$ cat src/rtl/ifb_pkg.sv
// ifb_pkg: shared types and constants for the instruction fetch buffer.
//   XLEN / INSTR_W        address and instruction widths (32)
//   IFB_DEFAULT_RESET_PC  default first fetch address
//   NOP_INSTR             canonical RISC-V NOP (addi x0,x0,0) for benches
//   fetch_entry_t         one prefetch FIFO entry {pc, instr}
//   word_align()          clears address bits [1:0]
package ifb_pkg;

  localparam int XLEN    = 32;
  localparam int INSTR_W = 32;

  localparam logic [XLEN-1:0]    IFB_DEFAULT_RESET_PC = 32'h0000_0000;
  localparam logic [INSTR_W-1:0] NOP_INSTR            = 32'h0000_0013;

  typedef struct packed {
    logic [XLEN-1:0]    pc;
    logic [INSTR_W-1:0] instr;
  } fetch_entry_t;

  function automatic logic [XLEN-1:0] word_align(input logic [XLEN-1:0] addr);
    return addr & ~XLEN'(3);
  endfunction

endpackage

$ cat src/rtl/ifb_fifo.sv
// ifb_fifo: DEPTH-entry prefetch FIFO holding {pc, instr} pairs.
// The head entry is kept in its own register so the consumer sees a pure
// register output that only changes on pop, flush, or a push into an
// empty queue.
// Ports:
//   clk         clock, rising edge
//   reset       asynchronous active-low reset (clears storage and head)
//   flush       empty the FIFO this cycle; overrides push
//   push        write {push_pc, push_instr}; caller guarantees space
//   push_pc     PC of the pushed entry
//   push_instr  instruction of the pushed entry
//   pop         advance the head (ignored when empty)
//   count       occupancy 0..DEPTH
//   head_valid  FIFO not empty
//   head_pc     registered PC of the head entry
//   head_instr  registered instruction of the head entry
module ifb_fifo
  import ifb_pkg::*;
#(
  parameter int DEPTH = 4,
  localparam int PTR_W = $clog2(DEPTH),
  localparam int CNT_W = PTR_W + 1
) (
  input  logic               clk,
  input  logic               reset,
  input  logic               flush,
  input  logic               push,
  input  logic [XLEN-1:0]    push_pc,
  input  logic [INSTR_W-1:0] push_instr,
  input  logic               pop,
  output logic [CNT_W-1:0]   count,
  output logic               head_valid,
  output logic [XLEN-1:0]    head_pc,
  output logic [INSTR_W-1:0] head_instr
);

  fetch_entry_t     mem_reg [DEPTH];
  fetch_entry_t     head_reg, head_next, push_entry;
  logic [PTR_W-1:0] rd_ptr_reg, rd_ptr_next, wr_ptr_reg, wr_ptr_next;
  logic [CNT_W-1:0] count_reg, count_next, count_after_pop;
  logic             do_pop, do_push;
  logic [DEPTH-1:0] wr_en;

  assign push_entry      = '{pc: push_pc, instr: push_instr};
  assign do_pop          = pop && (count_reg != '0);
  assign do_push         = push && !flush;
  assign count_after_pop = count_reg - CNT_W'(do_pop);
  assign rd_ptr_next     = rd_ptr_reg + PTR_W'(do_pop);

  // One write enable per storage slot.
  for (genvar gi = 0; gi < DEPTH; gi++) begin : g_wr_en
    assign wr_en[gi] = do_push && (wr_ptr_reg == PTR_W'(gi));
  end

  always_ff @(posedge clk or negedge reset) begin
    if (!reset) begin
      for (int i = 0; i < DEPTH; i++) mem_reg[i] <= '0;
    end else begin
      for (int i = 0; i < DEPTH; i++) begin
        if (wr_en[i]) mem_reg[i] <= push_entry;
      end
    end
  end

  always_comb begin
    wr_ptr_next = wr_ptr_reg + PTR_W'(do_push);
    count_next  = count_after_pop + CNT_W'(do_push);
    head_next   = head_reg;
    if (flush) begin
      wr_ptr_next = '0;
      count_next  = '0;
      head_next   = '0;
    end else if (do_push && count_after_pop == '0) begin
      // Queue is (or becomes) empty: the incoming word goes straight to the head.
      head_next = push_entry;
    end else if (do_pop) begin
      // With entries left after the pop, the next head is already in storage
      // and is never the slot being written this cycle.
      head_next = mem_reg[rd_ptr_next];
    end
  end

  always_ff @(posedge clk or negedge reset) begin
    if (!reset) begin
      rd_ptr_reg <= '0;
      wr_ptr_reg <= '0;
      count_reg  <= '0;
      head_reg   <= '0;
    end else begin
      rd_ptr_reg <= flush ? '0 : rd_ptr_next;
      wr_ptr_reg <= wr_ptr_next;
      count_reg  <= count_next;
      head_reg   <= head_next;
    end
  end

  assign count      = count_reg;
  assign head_valid = (count_reg != '0);
  assign head_pc    = head_reg.pc;
  assign head_instr = head_reg.instr;

endmodule

$ cat src/rtl/instr_fetch_buffer.sv
// instr_fetch_buffer: RISC-V fetch stage. Owns the fetch PC, issues one word
// read per cycle to a 1-cycle synchronous instruction memory while credits
// allow, and queues returned words in ifb_fifo for decode (valid/ready).
// A redirect flushes the queue, drops any returning word and restarts fetch.
// Optional feature macro: IFB_PERF_EN enables the saturating fetch-bubble
// counter; otherwise perf_bubble_cnt is tied to 0.
// Ports:
//   clk              clock, rising edge
//   reset            asynchronous active-low reset
//   imem_req_valid   read request this cycle (always accepted)
//   imem_addr        word-aligned request address (= fetch PC)
//   imem_rdata       instruction word, valid 1 cycle after the request
//   dec_valid        head entry available
//   dec_ready        decode accepts the head entry
//   dec_instr        head instruction (registered)
//   dec_pc           head PC (registered)
//   redirect_valid   flush and restart fetch at redirect_pc
//   redirect_pc      restart target, bits [1:0] ignored
//   perf_bubble_cnt  cycles with decode ready but nothing to offer
module instr_fetch_buffer
  import ifb_pkg::*;
#(
  parameter int          DEPTH    = 4,
  parameter logic [31:0] RESET_PC = IFB_DEFAULT_RESET_PC
) (
  input  logic        clk,
  input  logic        reset,
  output logic        imem_req_valid,
  output logic [31:0] imem_addr,
  input  logic [31:0] imem_rdata,
  output logic        dec_valid,
  input  logic        dec_ready,
  output logic [31:0] dec_instr,
  output logic [31:0] dec_pc,
  input  logic        redirect_valid,
  input  logic [31:0] redirect_pc,
  output logic [31:0] perf_bubble_cnt
);

  localparam int CNT_W = $clog2(DEPTH) + 1;

  logic [31:0]      fetch_pc_reg, fetch_pc_next;
  logic [31:0]      inflight_pc_reg, inflight_pc_next;
  logic             inflight_reg, inflight_next;
  logic [CNT_W-1:0] fifo_count;
  logic [CNT_W:0]   credits_used;
  logic             issue, dec_fire;

  // A read is only issued when its response is guaranteed a FIFO slot,
  // counting the word already in flight. Pops this cycle are not credited.
  assign credits_used = {1'b0, fifo_count} + (CNT_W+1)'(inflight_reg);
  assign issue        = reset && !redirect_valid
                        && (credits_used < (CNT_W+1)'(DEPTH));

  assign imem_req_valid = issue;
  assign imem_addr      = fetch_pc_reg;
  assign dec_fire       = dec_valid && dec_ready;

  always_comb begin
    fetch_pc_next    = fetch_pc_reg;
    inflight_pc_next = inflight_pc_reg;
    inflight_next    = issue;
    if (redirect_valid) begin
      fetch_pc_next = word_align(redirect_pc);
    end else if (issue) begin
      fetch_pc_next    = fetch_pc_reg + 32'd4;  // wraps FFFF_FFFC -> 0
      inflight_pc_next = fetch_pc_reg;
    end
  end

  always_ff @(posedge clk or negedge reset) begin
    if (!reset) begin
      fetch_pc_reg    <= word_align(RESET_PC);
      inflight_reg    <= 1'b0;
      inflight_pc_reg <= '0;
    end else begin
      fetch_pc_reg    <= fetch_pc_next;
      inflight_reg    <= inflight_next;
      inflight_pc_reg <= inflight_pc_next;
    end
  end

  // Response word is pushed in the cycle it arrives; redirect flushes it.
  ifb_fifo #(
    .DEPTH(DEPTH)
  ) u_fifo (
    .clk        (clk),
    .reset      (reset),
    .flush      (redirect_valid),
    .push       (inflight_reg),
    .push_pc    (inflight_pc_reg),
    .push_instr (imem_rdata),
    .pop        (dec_fire),
    .count      (fifo_count),
    .head_valid (dec_valid),
    .head_pc    (dec_pc),
    .head_instr (dec_instr)
  );

`ifdef IFB_PERF_EN
  logic [31:0] bubble_cnt_reg;

  always_ff @(posedge clk or negedge reset) begin
    if (!reset) begin
      bubble_cnt_reg <= '0;
    end else if (dec_ready && !dec_valid && (bubble_cnt_reg != '1)) begin
      bubble_cnt_reg <= bubble_cnt_reg + 32'd1;
    end
  end

  assign perf_bubble_cnt = bubble_cnt_reg;
`else
  assign perf_bubble_cnt = '0;
`endif

endmodule

$ cat config.mk
export PLATFORM = ihp-sg13g2
export DESIGN_NAME = instr_fetch_buffer
export DESIGN_NICKNAME = d
export VERILOG_FILES = /design/src/rtl/ifb_pkg.sv /design/src/rtl/ifb_fifo.sv /design/src/rtl/instr_fetch_buffer.sv
export SDC_FILE = /design/constraint.sdc
export NUM_CORES = 1
export LEC_CHECK = 0
export BUFFER_PORTS_ARGS = -buffer_cell sg13g2_buf_2
export CAP_MARGIN = 30
export CORE_ASPECT_RATIO = 0.6
export CORE_MARGIN = 22
export CORE_UTILIZATION = 54
export DETAILED_ROUTE_END_ITERATION = 12
export PLACE_DENSITY_LB_ADDON = 0.12
export REMOVE_ABC_BUFFERS = 1
export SLEW_MARGIN = 20
export SYNTH_ARGS = -nofsm -noshare
export SYNTH_HDL_FRONTEND = slang
export SYNTH_SLANG_ARGS = --single-unit
$ cat constraint.sdc
create_clock -name clk -period 2.4 [get_ports clk]
set_input_delay 0.12 -clock clk [delete_from_list [all_inputs] [get_ports clk]]
set_output_delay 0.12 -clock clk [all_outputs]
set_load 0.005 [all_outputs]
# Word level (Yosys, flattened, before mapping)
# Index checks and enable logic that the tools add are counted.
# word_totals
mem_bits_ro,0
latchBits,0
inputBits,68
ram_bits,0
output_inout_bits,130
mem_count,0
wordCells,57
register_bits,392
# classes
mux,11
shift,0
bitwise,2
n_div,0
n_addsub,6
n_eq_ne,3
n_reduce_logical,17
mul,0
magnitude_cmp,2
# ops
cell,count
64-bit two-way mux,5
64-bit binary-select mux with 2-bit select,1
32-bit two-way mux,2
32-bit by 3-bit adder with 32-bit output (second input constant),1
1-bit logical AND,10
3-bit nonzero test,2
2-bit by 1-bit adder with 2-bit output,2
3-bit by 1-bit adder with 4-bit output,1
2-bit equality test (second input constant),2
4-bit by 3-bit less-than comparator with 1-bit output (second input constant),1
2-bit two-way mux,2
3-bit by 1-bit adder with 3-bit output,1
3-bit >= comparator (second input constant),1
3-bit logical NOT,1
3-bit two-way mux,1
2-bit inverter with 3-bit output,1
3-bit by 1-bit subtractor with 3-bit output,1
2-bit by 1-bit equality test with 1-bit output (second input constant),1
2-bit logical NOT,1
2-bit AND reduction,1
2-bit nonzero test,1
1-bit logical NOT,1
1-bit inverter,1

# Logic depth before layout (Yosys ltp)
# Gate-level depths: netlist of run 1.
# logic_depth
depth_word,11
ltp_mapped,8
mapped_depth_nobuf,5

# Hierarchy
# From an unflattened synthesis of run 1, not the netlist that was laid out.
# unflattened
cells_unflattened,1710
area_unflattened_um2,34445.7
# by_module_without_submodules
mod,area_each_um2,cells_per_inst,n_inst,seq_area_each_um2
ifb_fifo,28837.4,1406,1,16019.3
instr_fetch_buffer,5608.3,304,1,2988.3

# Worst setup path before layout of run 1
# OpenSTA, ideal clock, no wires.
# synth_path
path_kind,register -> register
from,"reg fetch_pc_reg[9], in the netlist imem_addr[9]"
to,"reg fetch_pc_reg[27], in the netlist imem_addr[27]"
n_path_buf,2
arrival_time_ns,1.062
slack_ns,1.212
stages_incl_launch_ff,8
synth_period_minus_slack_ns,1.188
path_cell_list,dfrbpq_1 -> buf_8 -> and4_1 -> nand4_1 -> buf_4 -> nor4_2 -> xnor2_1 -> o21ai_1
# synth_between
elab_chain_cells,3
# synth_rtl
item,line_no,source
start: declaration,instr_fetch_buffer.sv:42,"logic [31:0] fetch_pc_reg, fetch_pc_next;"
start signal: assignment,instr_fetch_buffer.sv:73,fetch_pc_reg <= word_align(RESET_PC);
start signal: assignment,instr_fetch_buffer.sv:77,fetch_pc_reg <= fetch_pc_next;
32-bit by 3-bit adder with 32-bit output,instr_fetch_buffer.sv:66,fetch_pc_next = fetch_pc_reg + 32'd4;
32-bit two-way mux,instr_fetch_buffer.sv:65,end else if (issue) begin
32-bit two-way mux,instr_fetch_buffer.sv:63,if (redirect_valid) begin
# No other way between the ends. The select of a mux whose other input is x is not followed.
# A chain may end at the register's enable or synchronous reset.

# Worst setup path after layout of run 1
# layout_path
from,reg inflight_reg
to,reg u_fifo.head_reg (netlist bit u_fifo.head_instr[25])
# layout_between
elab_chain_cells,4
elab_cells_between_ends,5
# layout_rtl
item,line_no,source
start: declaration,instr_fetch_buffer.sv:44,"logic inflight_reg, inflight_next;"
start signal: assignment,instr_fetch_buffer.sv:78,inflight_reg <= inflight_next;
1-bit logical AND (*),ifb_fifo.sv:46,assign do_push = push && !flush;
1-bit logical AND (*),ifb_fifo.sv:73,end else if (do_push && count_after_pop == '0) begin
64-bit two-way mux,ifb_fifo.sv:73,
64-bit two-way mux,ifb_fifo.sv:69,if (flush) begin
end signal: assignment,ifb_fifo.sv:93,head_reg <= head_next;
end: declaration,ifb_fifo.sv:38,"fetch_entry_t head_reg, head_next, push_entry;"
# Mark *: on every way between the ends. The rest lies on a longest branch, timed or not.

==> results of run 1 <==
## tightest hold or removal path, stage by stage
cell and delay, ps:
buf_2 70, nand2_1 40, o21ai_1 40
## layout by cell type, fill, tap and decap left out, types with 31 or more instances in the layout
cell type,instances
dfrbpq_1,378
nand2_1,35
nor2_1,137
mux4_1,62
o21ai_1,31
buf_1,171
nor3_1,70
tielo,36
buf_16,58
mux2_1,341
buf_2,188
## path summary, 6_finish.rpt
check	endpoint	slack [ps]	cells after the start
min in group asynchronous	u_fifo.mem_reg[134]	280	2
setup reg to reg	u_fifo.head_instr[25]	650	7
hold reg to reg	u_fifo.mem_reg[228]	310	1
hold / removal	imem_addr[17]	30	3
setup / recovery	u_fifo.head_instr[25]	650	7
max in group asynchronous	u_fifo.mem_reg[89]	1060	6
## routing by layer
layer	global-route usage [%]	vias up	wire, µm
Metal1	-	5624	-
Metal2	20.3	5088	29700
Metal3	16.9	69	29400
Metal4	0.0660	0	421
Metal5	0	-	0
## power breakdown
group | switching, mW | total, mW | internal (mW)
Combinational | 0.568 | 1.53 | 0.960
Sequential | 0.451 | 10.3 | 9.87
Clock | 1.81 | 5.33 | 3.51
## cells by family (layout without fill, tap and decap cells)
kind of cell / count (synthesis) / count (layout)
simple gates: 305 / 305
flops: 378 / 378
xor+xnor: 34 / 34
mux: 403 / 403
other cells: 1 / 36
compound gates: 34 / 34
buf+inv: 177 / 447
## final cells by class
class / count / share of cell area [%]
inverter: 9 / 0.133
tie: 36 / 0.710
clock buffer: 58 / 7.15
timing repair buffer: 380 / 9.00
multi-input combinational: 776 / 32.7
sequential: 378 / 50.3
## stage by stage
step                area, µm²  instances  TNS (ps)  hold slack [ps]  setup WS, ps
finish                  36800       1637         0             28.2           653
global route            36800       1637         0             1.70           498
floorplan               30900       1199   -193990              173         -1380
detailed placement      33900       1561         0              287           676
global placement        33900       1560         0              286           677
CTS                     36800       1637         0             2.00           628
==> summary.txt, run 1 <==
Worst hold path
  – Worst Hold Launch: redirect_pc[17]
  – Hold Path Class: primary input to flip-flop

Timing
  – Final Max Tran Viols: 0
  – Setup Skew: 7.27 ps
  – Final period utilization: 72.8%
  – Setup Viol. Count Final: 0
  – Fmax: 572 MHz
  – Final Hold Violating Endpoints: 0
  – Max-fanout violation count: 0
  – Relative max-transition margin: 77.1%
  – RSZ-0062 raised after global routing: false
  – Worst Max-Slew Pin Slew: 574 ps
  – Fin crit period: 1750 ps

GRT
  – Largest net degree at the start of global routing: 9
  – Initial antenna violation count: 0
  – Total GRT Usage: 9.25%
  – Overflow after GRT: 0
  – Number of global-route vias before repair: 12.1k
  – First-pass GRT wire length: 90600 µm

Pwr
  – Worst vdd ir: 5110 µV
  – Tot Pwr: 17.2 mW
  – Leak: 1610 nW
  – Pwr Density: 467 nW/µm²

Worst setup path
  – Worst path required time: 2550 ps
  – CP most frequent cell: nor2_1
  – Critical-path top delay cell: nand3_1
  – Largest stage delay on the critical path: 520 ps
  – WS Path Type: flip-flop to flip-flop
  – Data arrival, critical path: 1900 ps
  – Critical Path Source Type: flip-flop
  – CP Capture Type: flip-flop
  – Worst reg2reg path startpoint: inflight_reg
  – Cell family contributing the most delay on the critical path: simple AND/OR/NAND/NOR gates
  – Buf/Inv on CP: 3
  – Max FO, Critical Path: 8
  – Critical-path cell list: inv_1, nor2_1, nand3_1, buf_2, buf_1, nor2_1, nor3_1
  – Setup crit start: inflight_reg

Synth
  – Mapped Cells: 1332
  – Count of state elements after synthesis: 378
  – Largest cells by area after synthesis: dfrbpq_1 58%, mux2_1 19%, mux4_1 7.4%, nor2_1 3.1%, buf_1 2.2%
  – Post-synthesis compound-gate area fraction: 0.969%
  – Top post-synthesis cells by count: 378 x dfrbpq_1, 341 x mux2_1, 137 x nor2_1, 98 x buf_1, 70 x nor3_1
  – Most frequent cell after synthesis: dfrbpq_1
  – Largest family of logic cells by synthesized area: multiplexers
  – Post-synth top area cell: dfrbpq_1
  – Post-synth top area share: 57.8%
  – Most used flip-flop cell after synthesis: dfrbpq_1
  – Simple-gate share of the synthesized area: 8.34%
  – Post-synthesis cell type count: 28
  – Proportion of synthesized area in mux cells: 26.7%
  – Register area share after synthesis: 57.8%
  – Yosys warning total: 1
  – Post-synthesis xor/xnor area fraction: 1.54%
  – Post-Syn Area per Cell: 24.0 µm²
  – Synthesized area: 32000 µm²

Layout
  – Final #Nets: 1706
  – Antenna Cells: 0
  – Final Util: 63.3%
  – Register area: 18500 µm²
  – Footprint of the multi-input gates: 12000 µm²
  – Max FFs per register: 248
  – # fillers: 2640
  – Synth-to-layout area growth: 14.9%
  – Share of layout cells above drive strength 1: 15.9%

Floorplanning
  – Starting Density: 55.1%
  – Io pins: 198
  – Taps Inserted: 0
  – DIE HEIGHT: 233 µm
  – Die X: 358 µm
  – Die area: 83300 µm²
  – Core ar.: 58100 µm²
  – Row count: 49

Outcome
  – Status: finished, final reports clean

Route
  – WL final: 59500 µm
  – Iter 0 DRT Violations: 387
  – Post-DR wirelength/cell: 36.4 µm
  – DR pass1 iterations: 4
  – Routed vias/inst: 6.59
  – Vias: 10.8k
  – DRT antenna net count: 0
  – DR DRC count: 0

Clock network
  – Clock-pin slew on the worst setup and hold paths: 20 ps
  – Clock Latency Late Sink: 280 ps
  – Resized cells post-CTS: 0
  – Clock buffer depth: 3
  – H-tree levels: 3
  – Root buffer cell: buf_16
  – Post-CTS Setup Bufs: 0
  – CTS Sinks: 378
  – CTS tree: built
  – Total clock buffers created by CTS: 57
  – Hold_buf cts: 18

Run
  – Max-cap violations: 0

Placed design
  – Detail Placement HPWL: 44600 µm
  – PortBufs: 159
  – Routability Congestion: 0.504
Note: power is estimated with default switching activity, not from simulation.
==> run 2: changes to the inputs <==
==> constraint.sdc (replaced) <==
create_clock -name clk -period 1.7 [get_ports clk]
set_input_delay 0.085 -clock clk [delete_from_list [all_inputs] [get_ports clk]]
set_output_delay 0.085 -clock clk [all_outputs]
set_load 0.005 [all_outputs]
==> run 2 against run 1 <==
Sequential share of layout area is 0.70 points lower. First-iteration DRC count is 7.5% higher. Die area is the same. Cell area grew 1.4%. Clock-buffer cell count stayed put. Sequential cell count did not move. Critical endpoint is now imem_req_valid. Setup slack lost 500 ps. Register-to-register slack worse by 450 ps.
==> summary.txt, run 2 (same netlist as run 1, synthesis figures left out) <==
Outcome
  – Status: finished, final reports clean (unchanged)

Clock network
  – Post-CTS Setup Bufs: 0 (unchanged)
  – Clock Latency Late Sink: 280 ps (about the same)
  – CTS Sinks: 378 (unchanged)
  – Total clock buffers created by CTS: 57 (unchanged)
  – Clock buffer depth: 3 (unchanged)
  – Root buffer cell: buf_16 (unchanged)
  – Clock-pin slew on the worst setup and hold paths: 20 ps (about the same)
  – H-tree levels: 3 (unchanged)
  – CTS tree: built (unchanged)

Pwr
  – Tot Pwr: 24.4 mW (was 17.2 mW)
  – Pwr Density: 653 nW/µm² (was 467 nW/µm²)
  – Worst vdd ir: 12000 µV (was 5110 µV)
  – Leak: 1600 nW (was 1610 nW)

GRT
  – Initial antenna violation count: 0 (unchanged)
  – Largest net degree at the start of global routing: 9 (unchanged)
  – Overflow after GRT: 0 (unchanged)
  – Number of global-route vias before repair: 12.4k (was 12.1k)
  – Total GRT Usage: 9.53% (was 9.25%)
  – First-pass GRT wire length: 93500 µm (was 90600 µm)

Worst setup path
  – Data arrival, critical path: 1460 ps (was 1900 ps)
  – Critical-path top delay cell: dfrbpq_1 (was nand3_1)
  – Critical-path cell list: nand3_1, nand3b_1, nor2_1, buf_2, buf_1, buf_2 (was inv_1, nor2_1, nand3_1, buf_2, buf_1, nor2_1, nor3_1)
  – Critical Path Source Type: flip-flop (unchanged)
  – Worst path required time: 1620 ps (was 2550 ps)
  – Max FO, Critical Path: 8 (unchanged)
  – CP most frequent cell: buf_2 (was nor2_1)
  – CP Capture Type: output port (was flip-flop)
  – Largest stage delay on the critical path: 240 ps (was 520 ps)
  – WS Path Type: flip-flop to output port (was flip-flop to flip-flop)

Layout
  – Final #Nets: 1734 (was 1706)
  – Most common cell after layout, fill and taps aside: dfrbpq_1 (unchanged)
  – Max FFs per register: 248 (unchanged)
  – Footprint of the multi-input gates: 12000 µm² (unchanged)
  – Synth-to-layout area growth: 16.6% (was 14.9%)
  – Commonest cells after routing, fill and taps aside: 378 x dfrbpq_1, 341 x mux2_1, 206 x buf_2 (was 378 x dfrbpq_1, 341 x mux2_1, 188 x buf_2)
  – Antenna Cells: 0 (unchanged)
  – Fin cells: 1665 (was 1637)
  – Register area: 18500 µm² (unchanged)
  – # fillers: 2598 (was 2640)
  – Share of layout cells above drive strength 1: 17.1% (was 15.9%)

Route
  – DR DRC count: 0 (unchanged)
  – Routed vias/inst: 6.59 (about the same)
  – WL final: 61300 µm (was 59500 µm)
  – Iter 0 DRT Violations: 416 (was 387)
  – DR pass1 iterations: 4 (unchanged)
  – Post-DR wirelength/cell: 36.8 µm (was 36.4 µm)
  – DRT antenna net count: 0 (unchanged)
  – Vias: 11.0k (was 10.8k)

Timing
  – RSZ-0062 raised after global routing: false (unchanged)
  – Final period utilization: 91.1%
  – Setup Viol. Count Final: 0 (unchanged)
  – Max-fanout violation count: 0 (unchanged)
  – Fmax: 646 MHz
  – Final Hold Violating Endpoints: 0 (unchanged)
  – Fin crit period: 1550 ps
  – Relative max-transition margin: 86.1% (was 77.1%)
  – Setup TNS Final: 0 ps (unchanged)
  – Setup Skew: 7.41 ps (was 7.27 ps)
  – Final Max Tran Viols: 0 (unchanged)
  – Worst Max-Slew Pin Slew: 349 ps (was 574 ps)

Placed design
  – Detail Placement HPWL: 45800 µm (was 44600 µm)
  – Routability Congestion: 0.500 (was 0.504)
  – Placed cells: 1564 (was 1561)
  – PortBufs: 159 (unchanged)

Worst hold path
  – Hold Path Class: primary input to flip-flop (unchanged)

Run
  – Max-cap violations: 0 (unchanged)

Floorplanning
  – Die area: 83300 µm² (unchanged)
  – DIE HEIGHT: 233 µm (unchanged)
  – Io pins: 198 (unchanged)
  – Taps Inserted: 0 (unchanged)
  – Core ar.: 58100 µm² (unchanged)
  – Row count: 49 (unchanged)
  – Die X: 358 µm (unchanged)
  – Starting Density: 55.1% (unchanged)
==> run 2: critical path, delay by kind of cell, from the launching register on <==
kind          cells  cell delay [ps]
buf+inv           3              560
simple gates      3              400
flops             1              240
==> run 2: worst paths after layout <==
check                                        start              endpoint  slack [ps]  cells after the start
min in group asynchronous                    reset    u_fifo.mem_reg[30]         260                      2
worst min register to register  u_fifo.mem_reg[63]    u_fifo.mem_reg[63]         310                      1
worst max register to register       imem_addr[10]         imem_addr[21]         200                      7
worst max-delay path                  inflight_reg        imem_req_valid         150                      6
max in group asynchronous                    reset    u_fifo.mem_reg[26]         550                      6
worst min-delay path                 imem_rdata[7]  u_fifo.head_instr[7]          40                      3
==> run 2: metal layers <==
layer / vias up / share of wire (%) / GRT usage (%) / routed length, µm
Metal1: 5676 / - / - / -
Metal2: 5245 / 50 / 21.0 / 30600
Metal3: 56 / 50 / 17.3 / 30400
Metal4: 0 / 0.60 / 0.0457 / 367
Metal5: - / 0 / 0 / 0
==> run 2: area by class of cell <==
class / count / area share (%)
clock buffer: 58 / 7.05
inverter: 9 / 0.131
sequential: 378 / 49.6
timing repair buffer: 408 / 10.3
multi-input combinational: 776 / 32.2
tie: 36 / 0.700
==> run 2: timing repair <==
item	in CTS	in global routing
resized for setup	0	0
hold buffers	43	0
endpoints found under the hold margin	75	0
setup endpoints to repair	0	0
==> run 2: where the power goes <==
| group | switching, mW | internal (mW) |
|---|---|---|
| clock network | 2.60 | 4.96 |
| registers | 0.644 | 13.9 |
| logic | 0.831 | 1.39 |
==> run 2: metrics by stage <==
step	cell area, µm²	utilization, %	setup slack [ps]	hold WS [ps]
floorplan	30900	-	-2080	138
global placement	34000	58.4	238	248
detailed placement	34000	58.4	204	251
CTS	37300	64.2	126	1.70
global route	37300	64.2	16.9	9.64
finish	37300	64.2	151	39.4
